## config.mk

```make
export PLATFORM = ihp-sg13g2
export DESIGN_NAME = fetch_buffer
export DESIGN_NICKNAME = d
export VERILOG_FILES = /design/src/rtl/fetch_buffer.sv
export SDC_FILE = /design/constraint.sdc
export NUM_CORES = 1
export LEC_CHECK = 0
export BUFFER_PORTS_ARGS = -buffer_cell sg13g2_buf_2
export CAP_MARGIN = 10
export CORE_UTILIZATION = 34
export DETAILED_ROUTE_END_ITERATION = 8
export HOLD_SLACK_MARGIN = 0.06
export PLACE_DENSITY = 0.58
export SLEW_MARGIN = 15
export SYNTH_ARGS = -nofsm -noshare
export SYNTH_HDL_FRONTEND = slang
export SYNTH_SLANG_ARGS = --single-unit
```

## constraint.sdc

```tcl
create_clock -name clk -period 11.5 [get_ports clk]
set_input_delay 3.45 -clock clk [delete_from_list [all_inputs] [get_ports clk]]
set_output_delay 3.45 -clock clk [all_outputs]
set_load 0.02 [all_outputs]
```

## src/rtl/fetch_buffer.sv

```systemverilog
// Instruction fetch FIFO: 1-cycle push-to-head latency (0 with FETCH_BUFFER_BYPASS_EN); buble stalls the PC
// one slot early, and an input arriving at a full buffer with no pop is dropped and flagged in overflow.
module fetch_buffer #(
    parameter int size  = 32,
    parameter int depth = 4
) (
    input  logic                         clk,
    input  logic                         reset,
    input  logic                         flush,
    input  logic                         in_valid,
    input  logic [size-1:0]              in_instr,
    input  logic [size-1:0]              in_pc,
    input  logic                         out_ready,
    output logic                         out_valid,
    output logic [size-1:0]              out_instr,
    output logic [size-1:0]              out_pc,
    output logic                         buble,
    output logic [$clog2(depth+1)-1:0]   count,
    output logic                         overflow
);
    localparam int pw = $clog2(depth);
    localparam int cw = $clog2(depth+1);
    localparam logic [cw-1:0] full   = cw'(depth);
    localparam logic [cw-1:0] almost = cw'(depth - 1);

    logic [size-1:0] instr_mem [depth];
    logic [size-1:0] pc_mem    [depth];
    logic [pw-1:0]   rd_ptr;
    logic [pw-1:0]   wr_ptr;
    logic            empty;
    logic            bypass;
    logic            pop;
    logic            push;
    logic            drop;

    assign empty = (count == '0);

`ifdef FETCH_BUFFER_BYPASS_EN
    // Empty buffer forwards the fetched instruction straight through; gated so reset forces zeros.
    assign bypass    = empty & in_valid & ~flush & out_ready;
    assign out_valid = ~reset & (~empty | (in_valid & ~flush));
    assign out_instr = reset ? '0 : (empty ? in_instr : instr_mem[rd_ptr]);
    assign out_pc    = reset ? '0 : (empty ? in_pc    : pc_mem[rd_ptr]);
`else
    assign bypass    = 1'b0;
    assign out_valid = ~empty;
    assign out_instr = instr_mem[rd_ptr];
    assign out_pc    = pc_mem[rd_ptr];
`endif

    // Storage pop only; a bypassed instruction never enters storage so count stays put.
    assign pop   = ~empty & out_ready & ~flush;
    assign push  = in_valid & ~flush & ~bypass & ((count != full) | pop);
    assign drop  = in_valid & ~flush & (count == full) & ~pop;
    assign buble = (count >= almost);

    always_ff @(posedge clk or posedge reset) begin
        if (reset) begin
            count    <= '0;
            rd_ptr   <= '0;
            wr_ptr   <= '0;
            overflow <= 1'b0;
            for (int i = 0; i < depth; i++) begin
                instr_mem[i] <= '0;
                pc_mem[i]    <= '0;
            end
        end else begin
            if (flush) begin
                count  <= '0;
                rd_ptr <= '0;
                wr_ptr <= '0;
            end else begin
                if (push) begin
                    instr_mem[wr_ptr] <= in_instr;
                    pc_mem[wr_ptr]    <= in_pc;
                    wr_ptr            <= wr_ptr + 1'b1;
                end
                if (pop) begin
                    rd_ptr <= rd_ptr + 1'b1;
                end
                case ({push, pop})
                    2'b10:   count <= count + 1'b1;
                    2'b01:   count <= count - 1'b1;
                    default: count <= count;
                endcase
            end
            if (drop) begin
                overflow <= 1'b1;
            end
        end
    end
endmodule
```

## Word-level counts from Yosys, hierarchy flattened

Index checks and enable logic that the tools add are counted.

| word-level totals | value |
|---|---|
| bits in registers | 264 |
| input bits | 69 |
| output and inout port bits | 70 |
| logic and storage cells | 58 |

| cells by class | value |
|---|---|
| add/sub/neg operators | 4 |
| $lt $le $gt $ge | 4 |
| eq/ne operators | 4 |
| mux-type cells | 16 |
| bitwise operators | 12 |
| reduce and logical (&&, ||, !) cells | 6 |

Operator list:

| operator | count |
|---|---|
| bitwise mux 128 bit | 2 |
| 2-to-1 mux 32 bit | 5 |
| binary-select mux 32 bit (select 2 bit) | 2 |
| demux 32 bit (select 2 bit) | 1 |
| 2-to-1 mux 2 bit | 4 |
| AND 1 bit | 6 |
| >= comparator 3 bit, second input constant | 2 |
| inverter 2 -> 3 bit | 2 |
| one-hot mux 3 bit (2 select lines) | 1 |
| adder 2 x 1 -> 2 bit, second input constant | 2 |
| nonzero test 2 bit | 2 |
| adder 3 x 1 -> 3 bit, second input constant | 1 |
| == test 3 bit, second input constant | 1 |
| >= comparator 3 x 2 -> 1 bit, second input constant | 1 |
| zero test 3 bit | 1 |
| less-than comparator 3 x 1 -> 1 bit, second input constant | 1 |
| 2-to-1 mux 3 bit | 1 |
| != test 3 bit, second input constant | 1 |
| inverter 1 bit | 3 |
| nonzero test 3 bit | 1 |
| subtractor 3 x 1 -> 3 bit, second input constant | 1 |
| == test 2 x 1 -> 1 bit, second input constant | 1 |
| == test 2 bit, second input constant | 1 |
| AND reduction 2 bit | 1 |
| 2 further kinds | 2 |

## Logic depth before layout (Yosys ltp)

Gate-level depths: netlist of run 1.

| depth | value |
|---|---|
| depth after elaboration | 9 |
| gate-level depth with buffers | 7 |
| mapped depth without buffers | 4 |

## Worst setup path after synthesis of run 1

OpenSTA, ideal clock, no wires.

| timing path | value |
|---|---|
| path kind | flip-flop to output port |
| start | reg rd_ptr[0] |
| end | out out_instr[17] |
| arrival time | 0.906 ns |
| data required time | 8.050 ns |
| slack | 7.144 ns |
| stages on the path, launching flop included | 5 |
| path buffers | 3 |
| path through | dfrbpq_1 buf_1 buf_2 buf_4 mux4_1 |

| between the ends | value |
|---|---|
| word-level cells in the longest chain between the ends | 4 |

Ends and longest elaborated chain:

| element | RTL line | source |
|---|---|---|
| start: declaration | 28 | `logic [pw-1:0] rd_ptr;` |
| start signal: assignment | 79 | `rd_ptr <= rd_ptr + 1'b1;` |
| inverter 2 -> 3 bit (not written as such) | 47 | `assign out_instr = instr_mem[rd_ptr];` |
| binary-select mux 32 bit (select 2 bit) | 47 |  |
| 2-to-1 mux 32 bit (not written as such) (2 in series) | 47 |  |
| end: declaration | 15 | `output logic [size-1:0] out_instr,` |

Every way passes these cells. The select of a mux whose other input is x is not followed.

## Worst setup path after layout of run 1

| timing path | value |
|---|---|
| start | reg rd_ptr[0] |
| end | out out_instr[14] |

Same word-level chain as after synthesis.

==> impl_metrics.py, run 1 <==
metrics = {
    "synth": {
        "netlist.area_leader.share_pct": 60.14,
        "synthTopCellsByArea": "dfrbpq_1 (60%), mux2_1 (22%), mux4_1 (11%)",
        "synth.most_common_cell": "dfrbpq_1",
        "synth_warnings": 1,
        "synth_common_cells": "dfrbpq_1 (264), mux2_1 (256), mux4_1 (64)",
        "avgSynthCellArea_um2": 31.49,
        "ys_seq_area_share_pct": 60.14,
        "syn_area_um2": 21510,
        "ys_ff_latch": 264,
        "syn_inst": 683,
        "yosys.area.top_type": "dfrbpq_1",
        "syn-num-nets": 752,
        "synth_cell_types": 27,
        "synthFlopType": "dfrbpq_1",
    },
    "status": {
        "status": "finished, final reports clean",
    },
    "sta": {
        "relSlewSlack_pct": 82.39,
        "setup_tns_ns": 0,
        "min_period_over_period_pct": 51.32,
        "whs_ns": 0.2946,
        "maxSlewViolCount": 0,
        "finClkSkew_ns": 0.006796,
        "drv_fanout": 0,
        "hold_viol_final": 0,
        "clock.fmax_mhz": 169.4,
        "rsz0062_at_grt": "false",
        "layout_min_cycle_time_ns": 5.902,
        "setup_viol": 0,
        "tightestPinTransition_ns": 0.4415,
    },
    "routing": {
        "drt_iter0_drc": 227,
        "metal3WireLength_um": 18770,
        "wl_metal4_um": 37,
        "num_vias": 6362,
        "first_pass_iters": 4,
        "ant_nets": 0,
        "wl_metal2_um": 18530,
        "vias_per_cell": 6.893,
        "wire_per_inst_um": 40.46,
        "drt-total-wl_um": 37340,
        "drc": 0,
    },
    "floorplan": {
        "io_pins": 139,
        "rows": 66,
        "taps": 0,
        "die_h_um": 286.5,
        "initial_utilization_pct": 34.34,
        "dieArea_um2": 82080,
        "fp.dieW_um": 286.5,
        "core-area_um2": 62630,
    },
    "hold_path": {
        "min_path_type": "register to register",
    },
    "clocking": {
        "cts-htree-levels": 3,
        "cts_inserted_buffers": 42,
        "clkTransAtPathRegs_ns": 0.03,
        "root_buffer": "buf_8",
        "cts_sinks": 264,
        "cts_resized": 0,
        "postCtsSetupBuffers": 0,
        "max-clock-path-buffers": 3,
        "clk_latency_ns": 0.30,
        "cts_tree": "done",
        "postCtsHoldBufs": 0,
    },
    "placed_design": {
        "portBuffers": 138,
        "globalplace.congestion": 0.4908,
        "place_hpwl_um": 27600,
    },
    "worst_setup_path": {
        "startpoint_type": "register",
        "cpMostUsedCell": "buf_1",
        "critPathKind": "register to output port",
        "crit_slowest_cell": "buf_1",
        "cp.arrival_ns": 2.45,
        "cp_max_fo": 8,
        "critPathCaptureType": "output port",
        "crit_required_ns": 8.05,
        "cp_slowest_stage_delay_ns": 0.41,
        "crit_chain": "buf_1, buf_1, buf_1, buf_1, mux4_1, buf_2",
    },
    "global_route": {
        "overflow": 0,
        "grt_max_degree": 9,
        "grt_usage_pct": 5.925,
        "grt_pass1_vias": 7432,
        "grt_pass1_wl_um": 56250,
        "grt_antenna_before_repair": 0,
    },
    "final_layout": {
        "syn_to_final_growth_pct": 14.00,
        "antenna-diode-count": 0,
        "final_nets": 987,
        "num-fill-cells": 3629,
        "drive_above_1_share_pct": 20.80,
    },
    "power": {
        "power.total_mw": 2.846,
        "ir_worst_vdd_mv": 1.599,
        "power_density_nw_per_um2": 116.1,
        "p_leak_nw": 2578,
    },
    "run": {
        "cap_violations": 0,
    },
}
## path summary, 6_finish.rpt
kind	startpoint	endpoint	slack (ns)	cells past startpoint
setup reg to reg	count[2]$_DFFE_PP0P_	instr_mem[96]$_DFFE_PP0P_	9.27	9
hold reg to reg	overflow$_DFFE_PP0P_	overflow$_DFFE_PP0P_	0.29	1
min in group asynchronous	reset	pc_mem[29]$_DFFE_PP0P_	3.68	3
max in group asynchronous	reset	pc_mem[82]$_DFFE_PP0P_	6.56	8
setup / recovery	rd_ptr[0]$_DFFE_PP0P_	out_instr[14]	5.60	6
hold / removal	overflow$_DFFE_PP0P_	overflow$_DFFE_PP0P_	0.29	1
## cell usage in the layout, fill, tap and decap left out, drive strengths merged
cell type    n
a21o         2
a21oi        6
buf        290
dfrbpq     264
inv          3
mux2       256
mux4        64
nand2        7
nand2b       4
nand3        3
nand3b       2
nand4        1
nor2         8
nor2b        3
nor3         1
o21ai        3
or3          2
xnor2        1
xor2         3
## critical path, delay by kind of cell (launching register included)
kind / cells / cell delay [ns]
multiplexers: 1 / 0.33
flip-flops: 1 / 0.25
buffers and inverters: 5 / 1.56
## power by group
group          switching (mW)  internal [mW]
Clock                   0.279          0.560
Sequential             0.0809           1.57
Combinational           0.138          0.216
Total                   0.498           2.35
## per-layer routing
metal	vias to the layer above	share of wire (%)	GRT usage, %
Metal1	3303	-	-
Metal2	3050	50	13.04
Metal3	9	50	10.80
Metal4	0	0.099	0
Metal5	-	0	0
## cell families after synthesis
group,synth area share [%]
AOI/OAI and AO/OA,0.5484
buffers and inverters,4.800
xor gates and xnor gates,0.2700
DFF,60.14
muxes,32.94
and+or+nand+nor,1.308
## through the flow
step	util [%]	cells	setup WS, ns	instance area (um2)
final	39.14	923	5.598	24520
after global routing	39.14	923	5.401	24520
after CTS	39.14	923	5.522	24520
after detailed placement	35.91	874	5.868	22490
after global placement	35.91	874	5.889	22490
after floorplan	-	683	3.384	21510
## layout make-up
cell class / count / area [um2] / area share, %
sequential: 264 / 12930 / 52.75
multi-input combinational: 366 / 7541 / 30.76
clock buffer: 49 / 2027 / 8.267
timing repair buffer: 241 / 1999 / 8.156
inverter: 3 / 16.33 / 0.06661
## registers in the layout (all words and copies together), names as in the netlist
register / flops
pc_mem: 128
instr_mem: 128
wr_ptr: 2
rd_ptr: 2
overflow: 1
count: 3
Power figures use the tool's default switching activity.
==> inputs of run 2 (changes only) <==
--- a/config.mk
+++ b/config.mk
@@ -5,12 +5,13 @@
 export SDC_FILE = /design/constraint.sdc
 export NUM_CORES = 1
 export LEC_CHECK = 0
+export ABC_AREA = 1
 export BUFFER_PORTS_ARGS = -buffer_cell sg13g2_buf_2
 export CAP_MARGIN = 10
 export CORE_UTILIZATION = 34
 export DETAILED_ROUTE_END_ITERATION = 8
 export HOLD_SLACK_MARGIN = 0.06
-export PLACE_DENSITY = 0.58
+export PLACE_DENSITY = 0.6
 export SLEW_MARGIN = 15
 export SYNTH_ARGS = -nofsm -noshare
 export SYNTH_HDL_FRONTEND = slang
==> constraint.sdc (replaced) <==
create_clock -name clk -period 4.87 [get_ports clk]
set_input_delay 1.461 -clock clk [delete_from_list [all_inputs] [get_ports clk]]
set_output_delay 1.461 -clock clk [all_outputs]
set_load 0.02 [all_outputs]
==> run 2 against run 1 <==
Effect of this change: core utilization fell by 0.053 points; power rose to 2.6 times the previous value; combinational power rose to 3.7 times the previous value; wire length rose by 17%; die area rose by 3.6%; critical endpoint is now out_pc[2]; largest cell class unchanged; highest routed layer unchanged.
==> impl_metrics.py, run 2 <==
metrics = {
    "floorplan": {
        "die_h_um": 291.5,
        "io_pins": 139,
        "fp.dieW_um": 291.5,
        "dieArea_um2": 85000,
        "core-area_um2": 64790,
        "rows": 67,
        "initial_utilization_pct": 34.54,
        "taps": 0,
    },
    "routing": {
        "first_pass_iters": 4,
        "drc": 0,
        "metal3WireLength_um": 20480,
        "drt-total-wl_um": 43610,
        "wire_per_inst_um": 27.52,
        "wl_metal2_um": 22510,
        "wl_metal4_um": 620,
        "vias_per_cell": 6.147,
        "ant_nets": 0,
        "drt_iter0_drc": 427,
        "num_vias": 9743,
    },
    "final_layout": {
        "final_cell_mix": "nand2_1 (398), dfrbpq_1 (264), o21ai_1 (260)",
        "syn_to_final_growth_pct": 13.19,
        "layout_commonest_cell": "nand2_1",
        "largestRegisters": "instr_mem x128, pc_mem x128, count x3",
        "final_nets": 1649,
        "antenna-diode-count": 0,
        "drive_above_1_share_pct": 12.56,
    },
    "sta": {
        "tightestPinTransition_ns": 0.4310,
        "finClkSkew_ns": 0.006431,
        "hold_viol_final": 0,
        "clock.fmax_mhz": 292.9,
        "rsz0062_at_grt": "false",
        "drv_fanout": 0,
        "min_period_over_period_pct": 70.10,
        "relSlewSlack_pct": 82.81,
        "setup_viol": 0,
        "setup_tns_ns": 0,
        "maxSlewViolCount": 0,
        "whs_ns": 0.2833,
        "layout_min_cycle_time_ns": 3.414,
    },
    "hold_path": {
        "whs_path_depth": 1,
        "min_path_type": "register to register",
    },
    "global_route": {
        "grt_pass1_wl_um": 67670,
        "grt_usage_pct": 6.625,
        "grt_antenna_before_repair": 0,
        "grt_max_degree": 9,
        "grt_pass1_vias": 10250,
        "overflow": 0,
    },
    "worst_setup_path": {
        "critPathCaptureType": "output port",
        "crit_slowest_cell": "dfrbpq_1",
        "cp_slowest_stage_delay_ns": 0.29,
        "worstSetupPathDepth": 8,
        "cp_max_fo": 8,
        "cp.arrival_ns": 1.95,
        "crit_chain": "buf_1, buf_1, buf_1, buf_1, buf_1, a21oi_1, a22oi_1, buf_2",
        "critPathKind": "register to output port",
        "critPathTopFamily": "buffers and inverters",
        "startpoint_type": "register",
        "cpMostUsedCell": "buf_1",
        "cp_num_buf_inv": 6,
        "r2r_cells": 11,
        "crit_required_ns": 3.41,
    },
    "synth": {
        "ys_ff_latch": 264,
        "avgSynthCellArea_um2": 17.00,
        "yosys.area.top_type": "dfrbpq_1",
        "synth_common_cells": "nand2_1 (398), dfrbpq_1 (264), o21ai_1 (260)",
        "syn-num-nets": 1385,
        "synth.most_common_cell": "nand2_1",
        "synthTopCellsByArea": "dfrbpq_1 (58%), nand2_1 (13%), o21ai_1 (11%)",
        "netlist.area_leader.share_pct": 57.80,
        "syn_area_um2": 22380,
        "syn_inst": 1316,
        "ys_seq_area_share_pct": 57.80,
        "synth_cell_types": 24,
        "synthFlopType": "dfrbpq_1",
        "synth_warnings": 1,
    },
    "clocking": {
        "postCtsSetupBuffers": 0,
        "cts_resized": 0,
        "clkTransAtPathRegs_ns": 0.03,
        "clk_latency_ns": 0.31,
        "cts_sinks": 264,
        "cts_inserted_buffers": 42,
        "cts_tree": "done",
        "postCtsHoldBufs": 0,
        "root_buffer": "buf_8",
        "max-clock-path-buffers": 3,
        "cts-htree-levels": 3,
    },
    "power": {
        "pwr-share-comb_pct": 18.1,
        "p_seq_share_pct": 54.7,
        "power_density_nw_per_um2": 287.6,
        "switchingPower_mw": 1.695,
        "ir_worst_vdd_mv": 8.649,
        "p_leak_nw": 2613,
        "p_int_mw": 5.587,
        "p_sw_share_pct": 23.27,
        "clkPwrFrac_pct": 27.2,
        "power.total_mw": 7.285,
    },
    "status": {
        "status": "finished, final reports clean",
    },
    "placed_design": {
        "globalplace.congestion": 0.5063,
        "place_hpwl_um": 33470,
        "portBuffers": 138,
    },
    "run": {
        "cap_violations": 0,
    },
}
[run 2: changes by cell type after synthesis, sizes merged, moves of 64 or more]
cell   delta
a21oi   +125
a22oi    +64
o21ai   +257
mux2    -256
inv      +71
mux4     -64
nand2   +395
[run 2: power by group through the flow]
| stage | Sequential, mW | Combinational (mW) | Clock (mW) |
|---|---|---|---|
| final | 3.99 | 1.32 | 1.98 |
| after global routing | 4.03 | 1.48 | 2.09 |
| after CTS | 3.99 | 1.33 | 2.00 |
| after detailed placement | 4.01 | 1.33 | 0 |
| after global placement | 4.00 | 1.30 | 0 |
| after floorplan | 3.97 | 0.885 | 0 |
[run 2: final cells by class]
type                    count  area, um2
repair buffers            321       2582
flip-flops and latches    264      12930
inverters                  74      419.1
clock buffers              49       2027
fillers                  4041      39470
multi-input cells         877       7368
[run 2: per-stage QoR]
stage | instance area, um2 | std cells | setup WS (ns) | util [%]
final | 25330 | 1585 | 1.456 | 39.09
after global routing | 25330 | 1585 | 1.257 | 39.09
after CTS | 25330 | 1585 | 1.440 | 39.09
after detailed placement | 23300 | 1536 | 1.628 | 35.96
after global placement | 23300 | 1536 | 1.688 | 35.96
after floorplan | 22380 | 1316 | 0.9457 | -
[run 2: path summary, 6_finish.rpt]
check                                      start                        end  slack (ns)
max                        rd_ptr[0]$_DFFE_PP0P_                  out_pc[2]        1.46
min                         overflow$_DFFE_PP0P_       overflow$_DFFE_PP0P_        0.28
max reg2reg                 count[0]$_DFFE_PP0P_     pc_mem[38]$_DFFE_PP0P_        2.99
min reg2reg                 overflow$_DFFE_PP0P_       overflow$_DFFE_PP0P_        0.28
max in group asynchronous                  reset    pc_mem[117]$_DFFE_PP0P_        2.32
min in group asynchronous                  reset  instr_mem[82]$_DFFE_PP0P_        1.65
[run 2: cell families (layout without fill, tap and decap cells)]
family / after synthesis / count (layout) / share of synthesized area [%]
AO/OA/AOI/OAI: 455 / 455 / 18.96
XOR/XNOR: 1 / 1 / 0.06487
AND/OR/NAND/NOR: 421 / 421 / 13.90
buffers and inverters: 175 / 444 / 9.277
flip-flops: 264 / 264 / 57.80
[run 2: routing by layer]
metal   up-vias  global-route usage (%)  part of all wire (%)
Metal1     5136                       -                     -
Metal2     4517                   15.30                    52
Metal5        -                       0                     0
Metal3       90                   11.35                    47
Metal4        0                  0.2064                   1.4
==> inputs of run 3 (changes only) <==
==> constraint.sdc (replaced) <==
create_clock -name clk -period 2.8 [get_ports clk]
set_input_delay 0.84 -clock clk [delete_from_list [all_inputs] [get_ports clk]]
set_output_delay 0.84 -clock clk [all_outputs]
set_load 0.02 [all_outputs]
==> run 3 against run 2 <==
Effect of this change: combinational power up 76%; global-route usage up 0.29 points; via count up 2.5%; register-to-register slack worse by 1.8 ns; first-iteration DRC count up 4.2%; sequential cell count unchanged.
==> impl_metrics.py, run 3 (synthesis results as in run 2) <==
metrics = {
    "sta": {
        "maxSlewViolCount": 0,
        "setup_tns_ns": 0,
        "clock.fmax_mhz": 400.9,
        "hold_viol_final": 0,
        "layout_min_cycle_time_ns": 2.494,
        "setup_viol": 0,
        "relSlewSlack_pct": 90.59,
        "rsz0062_at_grt": "false",
        "finClkSkew_ns": 0.007982,
        "min_period_over_period_pct": 89.09,
        "drv_fanout": 0,
        "tightestPinTransition_ns": 0.2360,
    },
    "floorplan": {
        "initial_utilization_pct": 34.54,
        "core-area_um2": 64790,
        "dieArea_um2": 85000,
        "rows": 67,
        "die_h_um": 291.5,
        "io_pins": 139,
        "taps": 0,
        "fp.dieW_um": 291.5,
    },
    "routing": {
        "num_vias": 9983,
        "drc": 0,
        "drt_iter0_drc": 445,
        "ant_nets": 0,
        "first_pass_iters": 5,
        "drt-total-wl_um": 45590,
        "vias_per_cell": 6.239,
        "wire_per_inst_um": 28.50,
    },
    "clocking": {
        "root_buffer": "buf_8",
        "postCtsHoldBufs": 0,
        "postCtsSetupBuffers": 0,
        "clkTransAtPathRegs_ns": 0.03,
        "cts_inserted_buffers": 42,
        "cts_sinks": 264,
        "cts-htree-levels": 3,
        "clk_latency_ns": 0.30,
        "max-clock-path-buffers": 3,
        "cts_tree": "done",
        "cts_resized": 0,
    },
    "final_layout": {
        "drive_above_1_share_pct": 13.13,
        "fin_util_pct": 39.30,
        "seqCellArea_um2": 12930,
        "final_cell_area_um2": 25460,
        "multi_input_area_um2": 7368,
        "antenna-diode-count": 0,
        "final_nets": 1664,
        "syn_to_final_growth_pct": 13.78,
        "layout_commonest_cell": "nand2_1",
        "largestRegisters": "instr_mem x128, pc_mem x128, count x3",
        "num-fill-cells": 4067,
        "final_cell_mix": "nand2_1 (398), dfrbpq_1 (264), o21ai_1 (260)",
    },
    "hold_path": {
        "min_to": "overflow$_DFFE_PP0P_",
        "min_from": "overflow$_DFFE_PP0P_",
        "whs_path_depth": 1,
        "min_path_type": "register to register",
    },
    "global_route": {
        "grt_pass1_vias": 10330,
        "grt_max_degree": 9,
        "grt_antenna_before_repair": 0,
        "grt_usage_pct": 6.915,
        "grt_pass1_wl_um": 70360,
        "overflow": 0,
    },
    "power": {
        "power.total_mw": 12.71,
        "power_density_nw_per_um2": 499.3,
        "ir_worst_vdd_mv": 15.13,
        "p_leak_nw": 2601,
    },
    "placed_design": {
        "place_hpwl_um": 35210,
        "globalplace.congestion": 0.5087,
        "portBuffers": 138,
        "dpl_cell_area_um2": 23430,
    },
    "status": {
        "status": "finished, final reports clean",
    },
    "worst_setup_path": {
        "cp.arrival_ns": 1.65,
        "critPathKind": "register to output port",
        "worst-r2r-setup-slack_ns": 1.21,
        "r2r_start": "count[0]$_DFFE_PP0P_",
        "cp_max_fo": 8,
        "r2r_cells": 11,
        "critPathCaptureType": "output port",
        "startpoint_type": "register",
        "crit_required_ns": 1.96,
        "r2r-end": "pc_mem[112]$_DFFE_PP0P_",
    },
    "run": {
        "cap_violations": 0,
    },
}
## run 3: cell types whose count changed in the layout (fill, tap and decap cells not counted), sizes merged
cell,change
buf,+15
## run 3: per-layer routing
layer / vias up / routed length (um) / global-route usage, %
Metal1: 5170 / - / -
Metal3: 138 / 21420 / 11.77
Metal5: - / 0 / 0
Metal2: 4675 / 23210 / 16.21
Metal4: 0 / 963 / 0.08054
## run 3: cell type report
type,count,area share [%]
sequential,264,50.79
timing repair buffer,336,10.65
clock buffer,49,7.960
multi-input combinational,877,28.94
inverter,74,1.660
## run 3: worst max-delay path, stage by stage (launching register included)
cell and delay (ns):
dfrbpq_1 0.20, buf_1 0.15, buf_1 0.20, buf_1 0.23, buf_1 0.21, a21oi_1 0.10, a22oi_1 0.12, buf_2 0.13
## run 3: worst max path at each step
stage | startpoint | to | slack, ns | cells past startpoint
5_1_grt | rd_ptr[0]$_DFFE_PP0P_ | out_pc[1] | 0.14 | 7
2_1_floorplan | reset | count[0]$_DFFE_PP0P_ | 0.59 | 1
3_5_place_dp | flush | pc_mem[112]$_DFFE_PP0P_ | 0.55 | 13
3_3_place_gp | flush | instr_mem[4]$_DFFE_PP0P_ | 0.62 | 9
6_report | rd_ptr[0]$_DFFE_PP0P_ | out_pc[5] | 0.31 | 7
4_1_cts | rd_ptr[0]$_DFFE_PP0P_ | out_pc[5] | 0.27 | 7
## run 3: power by group
part	internal, mW	switching, mW
logic	0.855	1.46
clock network	2.30	1.16
registers	6.57	0.365
total	9.73	2.99
## run 3: through the flow
stage                     instances  setup slack [ns]  hold slack, ns
after floorplan                1316            0.5942          0.2663
after detailed placement       1551            0.5544          0.2767
after CTS                      1600            0.2665          0.2850
after global routing           1600            0.1434          0.2990
after global placement         1551            0.6242          0.2767
final                          1600            0.3056          0.2787
